[config.mk]
export PLATFORM = asap7
export DESIGN_NAME = i2c_target
export DESIGN_NICKNAME = d
export VERILOG_FILES = /design/src/rtl/i2c_target.sv
export SDC_FILE = /design/constraint.sdc
export NUM_CORES = 1
export LEC_CHECK = 0
export BUFFER_PORTS_ARGS = -buffer_cell BUFx2_ASAP7_75t_R
export CAP_MARGIN = 0
export CORE_MARGIN = 0.75
export CORE_UTILIZATION = 55
export CORNER = WC
export CTS_CLUSTER_SIZE = 8
export DETAILED_ROUTE_END_ITERATION = 10
export GPL_TIMING_DRIVEN = 0
export PLACE_DENSITY_LB_ADDON = 0.12
export SLEW_MARGIN = 20
export SYNTH_ARGS = -nofsm -noshare
export SYNTH_HDL_FRONTEND = slang
export SYNTH_SLANG_ARGS = --single-unit
export TNS_END_PERCENT = 30
[constraint.sdc]
# times in ps, capacitances in fF
create_clock -name clk -period 735 [get_ports clk]
set_input_delay 110.25 -clock clk [delete_from_list [all_inputs] [get_ports clk]]
set_output_delay 110.25 -clock clk [all_outputs]
set_load 5 [all_outputs]
[src/rtl/i2c_target.sv]
`default_nettype none
// +----------------------------------------------------------------------------+
// | Module      : i2c_target                                                   |
// | Description : I2C target (responder). Oversamples SCL/SDA on clk, detects   |
// |               START/STOP, matches a 7-bit address and exposes a register   |
// |               pointer with auto-increment on a simple register bus.        |
// | Ports       : clk, reset       - system clock, sync active-high reset      |
// |               scl_in, sda_in   - raw pad levels                             |
// |               sda_oe           - 1 pulls SDA low (open-drain)               |
// |               reg_addr/wdata/wr_en/rdata - register bus                     |
// |               busy, stop_seen  - transaction status                         |
// | Revision    : 1.0 - initial release                                        |
// +----------------------------------------------------------------------------+
module i2c_target #(
  parameter logic [6:0] DEV_ADDR = 7'h48,
  parameter int         PTR_W    = 8,
  parameter int         FILT     = 3
) (
  input  logic             clk,
  input  logic             reset,
  input  logic             scl_in,
  input  logic             sda_in,
  output logic             sda_oe,
  output logic [PTR_W-1:0] reg_addr,
  output logic [7:0]       reg_wdata,
  output logic             reg_wr_en,
  input  logic [7:0]       reg_rdata,
  output logic             busy,
  output logic             stop_seen
);

  typedef enum logic [2:0] {
    S_IDLE, S_ADDR, S_ACK, S_RX_PTR, S_RX_DATA, S_TX_DATA, S_M_ACK, S_IGNORE
  } state_t;

  // input conditioning
  logic            scl_s1_q, scl_s2_q, sda_s1_q, sda_s2_q;
  logic [FILT-1:0] scl_hist_q, scl_hist_d, sda_hist_q, sda_hist_d;
  logic            scl_f_q, scl_f_d, sda_f_q, sda_f_d;
  logic            scl_prev_q, sda_prev_q;
  logic            scl_rise, scl_fall, sda_rise, sda_fall, start_det, stop_det;

  // protocol state
  state_t          state_q, state_d, ack_to_q, ack_to_d;
  logic [3:0]      cnt_q, cnt_d;
  logic [7:0]      sh_q, sh_d, byte_in;
  logic            oe_q, oe_d, wr_q, wr_d, busy_q, busy_d, stop_q, stop_d;
  logic            ack_ph_q, ack_ph_d, mack_q, mack_d, load;
  logic [PTR_W-1:0] addr_q, addr_d;
  logic [7:0]      wdata_q, wdata_d;

  always_comb begin
    scl_hist_d = {scl_hist_q[FILT-2:0], scl_s2_q};
    sda_hist_d = {sda_hist_q[FILT-2:0], sda_s2_q};
    // a level is accepted only once FILT consecutive samples agree
    scl_f_d = (&scl_hist_q) ? 1'b1 : ((~|scl_hist_q) ? 1'b0 : scl_f_q);
    sda_f_d = (&sda_hist_q) ? 1'b1 : ((~|sda_hist_q) ? 1'b0 : sda_f_q);
  end

  assign scl_rise  =  scl_f_q & ~scl_prev_q;
  assign scl_fall  = ~scl_f_q &  scl_prev_q;
  assign sda_rise  =  sda_f_q & ~sda_prev_q;
  assign sda_fall  = ~sda_f_q &  sda_prev_q;
  assign start_det = sda_fall & scl_f_q;
  assign stop_det  = sda_rise & scl_f_q;
  assign byte_in   = {sh_q[6:0], sda_f_q};

  always_comb begin
    state_d  = state_q;
    ack_to_d = ack_to_q;
    cnt_d    = cnt_q;
    sh_d     = sh_q;
    oe_d     = oe_q;
    addr_d   = addr_q;
    wdata_d  = wdata_q;
    wr_d     = 1'b0;
    busy_d   = busy_q;
    stop_d   = 1'b0;
    ack_ph_d = ack_ph_q;
    mack_d   = mack_q;
    load     = 1'b0;

    // pointer advances the cycle after each write strobe
    if (wr_q) addr_d = addr_q + PTR_W'(1);

    if (stop_det) begin
      state_d = S_IDLE;
      oe_d    = 1'b0;
      busy_d  = 1'b0;
      stop_d  = 1'b1;
    end else if (start_det) begin
      state_d = S_ADDR;
      cnt_d   = 4'd0;
      oe_d    = 1'b0;
    end else begin
      case (state_q)
        S_ADDR, S_RX_PTR, S_RX_DATA: begin
          if (scl_rise) begin
            sh_d  = byte_in;
            cnt_d = cnt_q + 4'd1;
            if (cnt_q == 4'd7) begin
              cnt_d    = 4'd0;
              ack_ph_d = 1'b0;
              state_d  = S_ACK;
              if (state_q == S_ADDR) begin
                if (byte_in[7:1] == DEV_ADDR) begin
                  busy_d   = 1'b1;
                  ack_to_d = byte_in[0] ? S_TX_DATA : S_RX_PTR;
                end else begin
                  busy_d  = 1'b0;
                  state_d = S_IGNORE;
                end
              end else if (state_q == S_RX_PTR) begin
                addr_d   = PTR_W'(byte_in);
                ack_to_d = S_RX_DATA;
              end else begin
                wdata_d  = byte_in;
                wr_d     = 1'b1;
                ack_to_d = S_RX_DATA;
              end
            end
          end
        end
        S_ACK: begin
          // first fall after the 8th bit pulls SDA, the next one releases it
          if (scl_fall) begin
            if (!ack_ph_q) begin
              oe_d     = 1'b1;
              ack_ph_d = 1'b1;
            end else begin
              oe_d     = 1'b0;
              ack_ph_d = 1'b0;
              cnt_d    = 4'd0;
              if (ack_to_q == S_TX_DATA) load = 1'b1;
              else                       state_d = ack_to_q;
            end
          end
        end
        S_TX_DATA: begin
          if (scl_fall) begin
            if (cnt_q == 4'd8) begin
              oe_d    = 1'b0;
              mack_d  = 1'b0;
              state_d = S_M_ACK;
            end else begin
              oe_d  = ~sh_q[7];
              sh_d  = {sh_q[6:0], 1'b0};
              cnt_d = cnt_q + 4'd1;
            end
          end
        end
        S_M_ACK: begin
          if (scl_rise) begin
            if (sda_f_q) begin
              busy_d  = 1'b0;
              state_d = S_IGNORE;
            end else begin
              mack_d = 1'b1;
            end
          end else if (scl_fall && mack_q) begin
            load = 1'b1;
          end
        end
        default: ;
      endcase

      // latch a read byte and drive its MSB at the same fall
      if (load) begin
        sh_d    = {reg_rdata[6:0], 1'b0};
        oe_d    = ~reg_rdata[7];
        cnt_d   = 4'd1;
        addr_d  = addr_q + PTR_W'(1);
        state_d = S_TX_DATA;
      end
    end
  end

  always_ff @(posedge clk) begin
    if (reset) begin
      scl_s1_q   <= 1'b1;
      scl_s2_q   <= 1'b1;
      sda_s1_q   <= 1'b1;
      sda_s2_q   <= 1'b1;
      scl_hist_q <= '1;
      sda_hist_q <= '1;
      scl_f_q    <= 1'b1;
      sda_f_q    <= 1'b1;
      scl_prev_q <= 1'b1;
      sda_prev_q <= 1'b1;
      state_q    <= S_IDLE;
      ack_to_q   <= S_IDLE;
      cnt_q      <= 4'd0;
      sh_q       <= 8'd0;
      oe_q       <= 1'b0;
      addr_q     <= '0;
      wdata_q    <= 8'd0;
      wr_q       <= 1'b0;
      busy_q     <= 1'b0;
      stop_q     <= 1'b0;
      ack_ph_q   <= 1'b0;
      mack_q     <= 1'b0;
    end else begin
      scl_s1_q   <= scl_in;
      scl_s2_q   <= scl_s1_q;
      sda_s1_q   <= sda_in;
      sda_s2_q   <= sda_s1_q;
      scl_hist_q <= scl_hist_d;
      sda_hist_q <= sda_hist_d;
      scl_f_q    <= scl_f_d;
      sda_f_q    <= sda_f_d;
      scl_prev_q <= scl_f_q;
      sda_prev_q <= sda_f_q;
      state_q    <= state_d;
      ack_to_q   <= ack_to_d;
      cnt_q      <= cnt_d;
      sh_q       <= sh_d;
      oe_q       <= oe_d;
      addr_q     <= addr_d;
      wdata_q    <= wdata_d;
      wr_q       <= wr_d;
      busy_q     <= busy_d;
      stop_q     <= stop_d;
      ack_ph_q   <= ack_ph_d;
      mack_q     <= mack_d;
    end
  end

  assign sda_oe    = oe_q;
  assign reg_addr  = addr_q;
  assign reg_wdata = wdata_q;
  assign reg_wr_en = wr_q;
  assign busy      = busy_q;
  assign stop_seen = stop_q;

endmodule
`default_nettype wire
# [Word-level counts from Yosys, hierarchy flattened]
# Index checks and enable logic that the tools add are counted.
[word_totals] reg_bits=54 in_bits=12 out_inout_bits=20 word_cells=190
[classes] add_sub_neg=2 n_eq_ne=42 mux=71 bitwise=19 n_reduce_logical=32
[op_table] cell="two-way mux 8 bit" count=13
[op_table] cell="two-way mux 3 bit" count=15
[op_table] cell="inequality test 4 bit, second input constant" count=10
[op_table] cell="two-way mux 4 bit" count=8
[op_table] cell="inequality test 3 bit, second input constant" count=10
[op_table] cell="AND reduction 10 bit" count=3
[op_table] cell="AND reduction 7 bit" count=4
[op_table] cell="two-way mux 1 bit" count=27
[op_table] cell="inequality test 2 bit, second input constant" count=11
[op_table] cell="AND reduction 6 bit" count=3
[op_table] cell="one-hot mux 8 bit (2 select lines)" count=1
[op_table] cell="inverter 1 bit" count=13
[op_table] cell="== test 3 bit, second input constant" count=4
[op_table] cell="one-hot mux 3 bit (4 select lines)" count=1
[op_table] cell="one-hot mux 4 bit (3 select lines)" count=1
[op_table] cell="OR reduction 3 bit" count=4
[op_table] cell="one-hot mux 1 bit (2 select lines)" count=5
[op_table] cell="nonzero test 5 bit" count=2
[op_table] cell="AND reduction 3 bit" count=3
[op_table] cell="adder 8 x 1 -> 8 bit, second input constant" count=1
[op_table] cell="== test 7 bit, second input constant" count=1
[op_table] cell="OR reduction 7 bit" count=1
[op_table] cell="AND 1 bit" count=6
[op_table] cell="== test 3 x 2 -> 1 bit, second input constant" count=2
[op_table] cell="other kinds (12)" count=17

# [Logic depth before layout (Yosys ltp)]
# Gate-level depths: netlist (run 1).
[depth] ltp_word=11 mapped_depth=11 depth_no_buf=7

# [Least setup slack after synthesis (run 1)]
# Ideal clock, no wire load.
[synth_timing] path_kind="reg2reg" startpoint="register state_q[0]" endpoint="register addr_q[2] (netlist: reg_addr[2])" setup_time_ps=7.9 arrival_time_ps=487.8 required_time_ps=727.1 slack_ps=239.3 stages_incl_launch_ff=9 n_path_buf=1 synth_period_minus_slack_ps=495.7 cell_sequence="DFFHQNx1 > INVx1 > OR3x1 > OAI22x1 > AND2x2 > OA211x2 > XNOR2x2 > OA211x2 > BUFx6f"
[synth_via] elab_chain_cells=9 elab_cells_between_ends=17 classes_between="5 x eq/ne; 11 x mux; 1 x reduce/logical"
[synth_lines] element="from (decl)" line="44" text="state_t state_q, state_d, ack_to_q, ack_to_d;"
[synth_lines] element="from (signal assigned)" line="213" text="state_q <= state_d;"
[synth_lines] element="== test 3 x 2 -> 1 bit" line="96, 113"
[synth_lines] element="two-way mux 8 bit" line="113" text="end else if (state_q == S_RX_PTR) begin"
[synth_lines] element="two-way mux 8 bit" line="105" text="if (state_q == S_ADDR) begin"
[synth_lines] element="two-way mux 8 bit" line="101" text="if (cnt_q == 4'd7) begin"
[synth_lines] element="two-way mux 8 bit" line="98" text="if (scl_rise) begin"
[synth_lines] element="two-way mux 8 bit" line="96" text="case (state_q)"
[synth_lines] element="two-way mux 8 bit (*)" line="168" text="if (load) begin"
[synth_lines] element="two-way mux 8 bit (*)" line="91" text="end else if (start_det) begin"
[synth_lines] element="two-way mux 8 bit (*)" line="86" text="if (stop_det) begin"
[synth_lines] element="to (signal assigned)" line="218" text="addr_q <= addr_d;"
[synth_lines] element="to (decl)" line="49" text="logic [PTR_W-1:0] addr_q, addr_d;"
# Mark *: on every way between the ends. The rest lies on a longest branch, timed or not. The select of a mux whose other input is x is not followed.
# A chain may end at the register's enable or synchronous reset.

# [Worst setup path after layout (run 1)]
# Ends and elaborated chain as after synthesis.

==> impl_metrics.env, run 1 <==
export IMPL_status="finished clean"
export IMPL_core_um2=84.8
export IMPL_endpoint_kind="register"
export IMPL_grt_max_degree=18
export IMPL_num_fill_cells=505
export IMPL_ctsResizeCount=0
export IMPL_cts_tree="done"
export IMPL_cts_post_setup_buffers_inserted=0
export IMPL_clkLatencyLatePin_ps=92
export IMPL_timing_final_crit_share_pct=75.5
export IMPL_whs_endpoint="scl_s1_q"
export IMPL_timing_hold_violations_final=0
export IMPL_ir_drop_mv=1.64
export IMPL_ant_nets=0
export IMPL_worst_hold_startpoint="scl_in"
export IMPL_htreeDepth=2
export IMPL_ys_ff_latch=54
export IMPL_clk_pin_slew_ps=77
export IMPL_grt_overflow_total=0
export IMPL_wire_per_inst_um=1.81
export IMPL_area_growth_pct=10.2
export IMPL_crit_path_start_kind="register"
export IMPL_clock_sinks=54
export IMPL_ios=32
export IMPL_gr_usage_all_layers_pct=10.1
export IMPL_ctsRootBufferMaster="BUFx2"
export IMPL_leakagePower_nw=762
export IMPL_synth_largest_area_cell="DFFHQNx1"
export IMPL_layout_drive_gt1_share_pct=38.7
export IMPL_ys_warn_count=1
export IMPL_reg2reg_slack_ps=180
export IMPL_grt_pass1_vias=3202
export IMPL_firstDrtPassIters=4
export IMPL_vias=3537
export IMPL_ctsLongestPathBuffers=2
export IMPL_min_path_cells=2
export IMPL_synthFlopType="DFFHQNx1"
export IMPL_netlist_area_um2=47.3
export IMPL_max_freq_mhz=1800
export IMPL_critPathKind="reg2reg"
export IMPL_rows=34
export IMPL_regArea_um2=15.7
export IMPL_multiInputGateArea_um2=25.2
export IMPL_setup_viol=0
export IMPL_grt_setup_unrepaired="false"
export IMPL_synth_most_common_cell="DFFHQNx1"
export IMPL_crit_fanout=8
export IMPL_slew_viol_final=0
export IMPL_yosysSeqAreaShare_pct=33.3
export IMPL_vias_per_cell=7.07
export IMPL_drt_iter0_markers=107
export IMPL_diodes=0
export IMPL_fin_util_pct=61.4
export IMPL_grt_pass1_wl_um=1470
export IMPL_maxCapViolations=0
export IMPL_syn_nets=406
export IMPL_routed_wl_um=903
export IMPL_gp_congestion=0.634
export IMPL_rr_endpoint="reg_addr[2]"
export IMPL_start_util_pct=55.7
export IMPL_worstPathArrival_ps=650
export IMPL_numCtsBuffers=5
export IMPL_cts_hold_buf=0
export IMPL_fin_setup_tns_ps=0
export IMPL_postSynthAreaPerCell_um2=0.120
export IMPL_r2r_cells=8
export IMPL_drcViolationCount=0
export IMPL_hold_class="in2reg"
export IMPL_hpwl_um=668
export IMPL_die_y_um=10.8
export IMPL_fp_dieW_um=10.8
export IMPL_max_slew_margin_pct=62.4
export IMPL_synth_area_leaders="DFFHQNx1, NAND2x1, OA211x2"
export IMPL_io_buffers=30
export IMPL_synth_top_cell_area_share_pct=33.3
export IMPL_finalNetCount=443
export IMPL_die_area_um2=116
export IMPL_power_density_nw_per_um2=3540
export IMPL_clock_skew_ps=12.9
export IMPL_cp_required_ps=830
export IMPL_ys_types=37
export IMPL_tightest_slew_ps=120
export IMPL_rr_startpoint="state_q[0]"
export IMPL_synth_cells=394
export IMPL_async_flop_share_pct=0
export IMPL_synth_commonest_cells="DFFHQNx1, NAND2x1, INVx1"
export IMPL_min_period_ps=555
[layout make-up]
class | count | share of cell area, %
inverter | 44 | 3.81
timing repair buffer | 30 | 4.20
buffer | 48 | 8.37
sequential | 54 | 30.2
multi-input combinational | 248 | 48.3
clock buffer | 6 | 0.840
tap | 68 | 3.81
clock inverter | 2 | 0.420
[cells in the final DEF (no fill, tap or decap), types with 7 or more instances in the layout]
cell type / instances
NOR2x1: 15
BUFx2: 69
AND2x2: 11
DFFHQNx1: 54
OR3x1: 17
AO21x1: 26
OA21x2: 17
BUFx6f: 9
AND3x1: 21
OA211x2: 32
NAND2x1: 48
INVx1: 42
OR4x1: 7
[metrics by stage]
stage	cell area (µm²)	total power, mW	instances	setup WS, ps	hold WS [ps]
floorplan	47.3	0.149	394	239	67.4
finish	52.1	0.184	500	180	41.5
global placement	51.4	0.156	492	194	67.4
global route	52.1	0.191	500	169	30.3
detailed placement	51.4	0.156	492	194	67.8
CTS	52.1	0.185	500	188	37.0
[layer usage]
| metal | track usage [%] | vias to the layer above | wire [µm] |
|---|---|---|---|
| M1 | - | 1392 | - |
| M2 | 24.3 | 1878 | 357 |
| M3 | 20.0 | 230 | 437 |
| M4 | 2.37 | 31 | 82 |
| M5 | 2.54 | 4 | 22 |
| M6 | 0 | 2 | 2 |
| M7 | 0 | - | 1 |
[logic make-up after synthesis]
| kind of cell | after synthesis | share of synthesized area, % |
|---|---|---|
| buffers and inverters | 92 | 13.4 |
| xor gates and xnor gates | 7 | 2.41 |
| AOI/OAI and AO/OA | 98 | 22.8 |
| and+or+nand+nor | 143 | 28.1 |
| DFF | 54 | 33.3 |
[sequential cells by signal (all words and copies together) (netlist names), 3 cells and up]
name / flops
state_q: 3
ack_to_q: 3
sda_hist_q: 3
reg_wdata: 8
reg_addr: 8
sh_q: 8
scl_hist_q: 3
cnt_q: 4
[worst max-delay path, stage by stage, from the launching register on]
cell and delay (ps):
DFFHQNx1 130, INVx1 41, OR3x1 65, OAI22x1 64
AND2x2 75, OA211x2 52, XNOR2x2 52, OA211x2 51
BUFx6f 27
[worst max path at each step]
stage,startpoint,endpoint,slack (ps),cells after the start
floorplan,state_q[0],reg_addr[2],239,8
global placement,state_q[0],reg_addr[2],194,8
detailed placement,state_q[0],reg_addr[2],194,8
CTS,state_q[0],reg_addr[2],188,8
global route,state_q[0],sh_q[0],169,9
finish,state_q[0],reg_addr[2],180,8
[report_power, final]
group          switching (mW)  internal, mW  total (mW)  leakage (nW)
Sequential            0.00547        0.0765      0.0821           149
Clock                  0.0227       0.00829      0.0310          9.55
Combinational          0.0333        0.0374      0.0713           604
Total                  0.0614         0.122       0.184           762
No activity file was read; power rests on OpenSTA's default activity.
==> inputs of run 2 (changes only) <==
- clock period: 735 -> 515 ps (I/O delays scaled with it)
==> impl_metrics.env, run 2 (synthesis gave the netlist of run 1 again) <==
export IMPL_clkLatencyLatePin_ps=91
export IMPL_final_cell_mix="BUFx2, DFFHQNx1, NAND2x1"
export IMPL_max_slew_margin_pct=67.9
export IMPL_ctsRootBufferMaster="BUFx2"
export IMPL_rows=34
export IMPL_cpMaxStageDelayCell="DFFHQNx1"
export IMPL_crit_chain="BUFx4f > INVx1 > OR3x1 > NAND2x1 > AO221x1 > AO21x1 > BUFx6f > BUFx6f > OR4x1 > AOI21x1"
export IMPL_ant_nets=0
export IMPL_min_period_ps=516
export IMPL_routed_wl_um=931
export IMPL_max_freq_mhz=1940
export IMPL_diodes=0
export IMPL_cp_required_ps=584
export IMPL_die_area_um2=116
export IMPL_fp_dieW_um=10.8
export IMPL_tightest_slew_ps=103
export IMPL_vias_per_cell=6.91
export IMPL_io_buffers=30
export IMPL_power_mw=0.266
export IMPL_die_y_um=10.8
export IMPL_vias=3564
export IMPL_firstDrtPassIters=4
export IMPL_numCtsBuffers=5
export IMPL_critPathKind="reg2reg"
export IMPL_regArea_um2=15.7
export IMPL_grt_setup_unrepaired="true"
export IMPL_crit_top_cell="BUFx6f"
export IMPL_drt_iter0_markers=107
export IMPL_maxCapViolations=0
export IMPL_setup_viol=2
export IMPL_clock_sinks=54
export IMPL_ir_drop_mv=2.33
export IMPL_grt_overflow_total=0
export IMPL_multiInputGateArea_um2=25.2
export IMPL_status="finished, violations left"
export IMPL_crit_fanout=10
export IMPL_final_common_cell="BUFx2"
export IMPL_start_util_pct=55.7
export IMPL_htreeDepth=2
export IMPL_violations="setup timing"
export IMPL_hold_class="in2reg"
export IMPL_fin_ws_ps=-0.742
export IMPL_drcViolationCount=0
export IMPL_crit_path_start_kind="register"
export IMPL_area_growth_pct=12.9
export IMPL_timing_final_crit_share_pct=100
export IMPL_power_density_nw_per_um2=4980
export IMPL_cts_tree="done"
export IMPL_ios=32
export IMPL_place_inst=492
export IMPL_wire_per_inst_um=1.80
export IMPL_finalNetCount=459
export IMPL_clk_pin_slew_ps=83
export IMPL_timing_hold_violations_final=0
export IMPL_max_stage_delay_ps=94
export IMPL_hpwl_um=668
export IMPL_grt_pass1_vias=3242
export IMPL_clock_skew_ps=13.3
export IMPL_layout_drive_gt1_share_pct=41.3
export IMPL_ctsLongestPathBuffers=2
export IMPL_layout_cells_non_filler=516
export IMPL_grt_pass1_wl_um=1490
export IMPL_grt_max_degree=18
export IMPL_slew_viol_final=0
export IMPL_fin_util_pct=62.9
export IMPL_gp_congestion=0.634
export IMPL_fin_setup_tns_ps=-0.945
export IMPL_endpoint_kind="register"
export IMPL_num_fill_cells=507
export IMPL_leakagePower_nw=789
export IMPL_gr_usage_all_layers_pct=10.3
export IMPL_core_um2=84.8
export IMPL_worstPathArrival_ps=585
[run 2: cell types whose count changed in the layout (fill, tap and decap cells not counted), sizes merged]
| cell | before | now |
|---|---|---|
| BUF | 84 | 100 |
[run 2: layer usage]
metal,global-route usage (%),wire [µm]
M2,25.0,374
M3,20.1,444
M4,2.44,87
M5,2.54,25
M6,0,0
M7,0,0
[run 2: final timing paths]
path / from / end / slack (ps) / depth (start not counted)
max: state_q[1] / sh_q[0] / -0.7 / 10
min: reset / sh_q[0] / 19 / 2
max reg2reg: state_q[1] / sh_q[0] / -0.7 / 10
min reg2reg: scl_s1_q / scl_s2_q / 65 / 1
[run 2: where the power goes]
group	switching [mW]	internal, mW
logic	0.0501	0.0554
registers	0.00647	0.109
clock network	0.0320	0.0118
[run 2: metrics by stage]
step	worst slack, ps	cell area (µm²)	hold WS (ps)
finish	-0.742	53.3	18.9
global placement	-26.0	51.4	67.4
global route	-11.6	53.3	10.6
detailed placement	-25.8	51.4	67.8
floorplan	19.3	47.3	67.4
CTS	-1.67	52.6	4.03
[run 2: layout make-up]
| cell class | count | area share, % |
|---|---|---|
| Multi-Input combinational cell | 248 | 47.3 |
| Clock buffer | 6 | 0.820 |
| Timing Repair Buffer | 47 | 6.42 |
| Tap cell | 68 | 3.72 |
| Sequential cell | 54 | 29.5 |
| Inverter | 44 | 3.74 |
| Clock inverter | 2 | 0.410 |
| Buffer | 47 | 8.09 |
[run 2: critical path, delay by kind of cell (launching register included)]
kind / cells / cell delay, ps
flip-flops: 1 / 94
AO/OA/AOI/OAI: 3 / 108
buffers and inverters: 4 / 146
AND/OR/NAND/NOR: 3 / 144
[run 2: timing repair]
item / CTS / global route
hold endpoints to repair: 0 / 2
resized for setup: 1 / 2
cloned: 0 / 0
setup buffers: 7 / 8
pin swaps: 6 / 2
endpoints found under the setup margin: 19 / 11
hold buffers: 0 / 2
==> inputs of run 3 (changes only) <==
- GPL_TIMING_DRIVEN: 0 -> unset
- SETUP_SLACK_MARGIN: unset -> 20.0
==> impl_metrics.env, run 3 (synthesis gave the netlist of run 1 again) <==
export IMPL_wire_per_inst_um=1.83
export IMPL_clkLatencyLatePin_ps=91
export IMPL_max_freq_mhz=2080
export IMPL_grt_overflow_total=0
export IMPL_gp_congestion=0.631
export IMPL_crit_fanout=8
export IMPL_leakagePower_nw=714
export IMPL_grt_pass1_wl_um=1430
export IMPL_crit_chain="OR3x1 > OR4x1 > OR3x1 > NOR2x1 > OA21x2 > AOI21x1 > AOI221x1"
export IMPL_die_area_um2=116
export IMPL_start_util_pct=55.7
export IMPL_ios=32
export IMPL_power_mw=0.275
export IMPL_timing_final_crit_share_pct=93.6
export IMPL_htreeDepth=2
export IMPL_cp_top_family="simple AND/OR/NAND/NOR gates"
export IMPL_ctsRootBufferMaster="BUFx2"
export IMPL_cpMaxStageDelayCell="DFFHQNx1"
export IMPL_finalNetCount=429
export IMPL_diodes=0
export IMPL_firstDrtPassIters=6
export IMPL_maxCapViolations=0
export IMPL_layout_drive_gt1_share_pct=37.3
export IMPL_grt_max_degree=22
export IMPL_ir_drop_mv=2.22
export IMPL_die_y_um=10.8
export IMPL_critPathKind="reg2reg"
export IMPL_drt_iter0_markers=91
export IMPL_endpoint_kind="register"
export IMPL_worstPathBufferInverterCount=0
export IMPL_vias_per_cell=6.95
export IMPL_crit_top_cell="OR3x1"
export IMPL_final_cell_mix="BUFx2, DFFHQNx1, NAND2x1"
export IMPL_tightest_slew_ps=141
export IMPL_max_slew_margin_pct=56.0
export IMPL_worstPathArrival_ps=550
export IMPL_clk_pin_slew_ps=83
export IMPL_final_common_cell="BUFx2"
export IMPL_crit_path_start_kind="register"
export IMPL_gr_usage_all_layers_pct=9.79
export IMPL_numCtsBuffers=5
export IMPL_vias=3377
export IMPL_status="finished clean"
export IMPL_area_growth_pct=7.90
export IMPL_io_buffers=31
export IMPL_power_density_nw_per_um2=5400
export IMPL_grt_pass1_vias=3112
export IMPL_rows=34
export IMPL_timing_hold_violations_final=0
export IMPL_place_inst=472
export IMPL_fp_dieW_um=10.8
export IMPL_hpwl_um=678
export IMPL_cp_required_ps=583
export IMPL_max_stage_delay_ps=97
export IMPL_dpl_cell_area_um2=49.2
export IMPL_slew_viol_final=0
export IMPL_min_period_ps=482
export IMPL_clock_sinks=54
export IMPL_fin_setup_tns_ps=0
export IMPL_layout_cells_non_filler=486
export IMPL_whs_ps=19.7
export IMPL_ctsLongestPathBuffers=2
export IMPL_hold_class="in2reg"
export IMPL_cts_tree="done"
export IMPL_ant_nets=0
export IMPL_routed_wl_um=890
export IMPL_clock_skew_ps=12.4
export IMPL_finalInstanceArea_um2=51.0
export IMPL_setup_viol=0
export IMPL_core_um2=84.8
export IMPL_grt_setup_unrepaired="false"
export IMPL_drcViolationCount=0
[run 3: worst reg2reg max path: cells and delay by family, from the launching register on]
kind | cells | stage delay [ps]
flip-flops | 1 | 97
AND/OR/NAND/NOR | 4 | 265
AO/OA/AOI/OAI | 3 | 100
[run 3: per-stage QoR]
| step | util [%] | setup slack (ps) |
|---|---|---|
| after floorplan | - | 19.3 |
| after global placement | 58.1 | 20.1 |
| after detailed placement | 58.1 | 16.4 |
| after CTS | 59.5 | 15.3 |
| after global routing | 60.1 | 18.8 |
| final | 60.1 | 33.1 |
[run 3: layout make-up]
type / instances / area [µm²]
well taps: 68 / 1.98
clock buffers: 7 / 0.919
multi-input cells: 248 / 25.2
flip-flops and latches: 54 / 15.8
fillers: 493 / 33.8
clock inverters: 1 / 0.117
repair buffers: 64 / 5.03
inverters: 44 / 2.01
[run 3: path summary, 6_finish.rpt]
path	start	slack, ps	endpoint	depth (start not counted)
max reg2reg	cnt_q[1]	33	reg_addr[4]	7
min	reset	20	sh_q[0]	2
max	cnt_q[1]	33	reg_addr[4]	7
min reg2reg	sda_s2_q	65	sda_hist_q[0]	1
[run 3: per-layer routing]
layer	vias up	routed length (µm)	global-route usage, %
M1	1364	-	-
M2	1810	366	23.0
M3	178	443	20.4
M4	25	61	2.01
M5	0	18	1.94
M6	0	0	0
M7	-	0	0
[run 3: report_power, final]
group | switching, mW | internal [mW]
Clock | 0.0326 | 0.0272
Sequential | 0.00557 | 0.109
Combinational | 0.0499 | 0.0503
Total | 0.0880 | 0.187
[run 3: repair_timing]
item	4_1_cts	5_1_grt
endpoints found under the setup margin	16	15
hold buffers	0	2
pin swaps	0	3
resized for setup	2	7
hold endpoints to repair	0	2
setup buffers	1	3
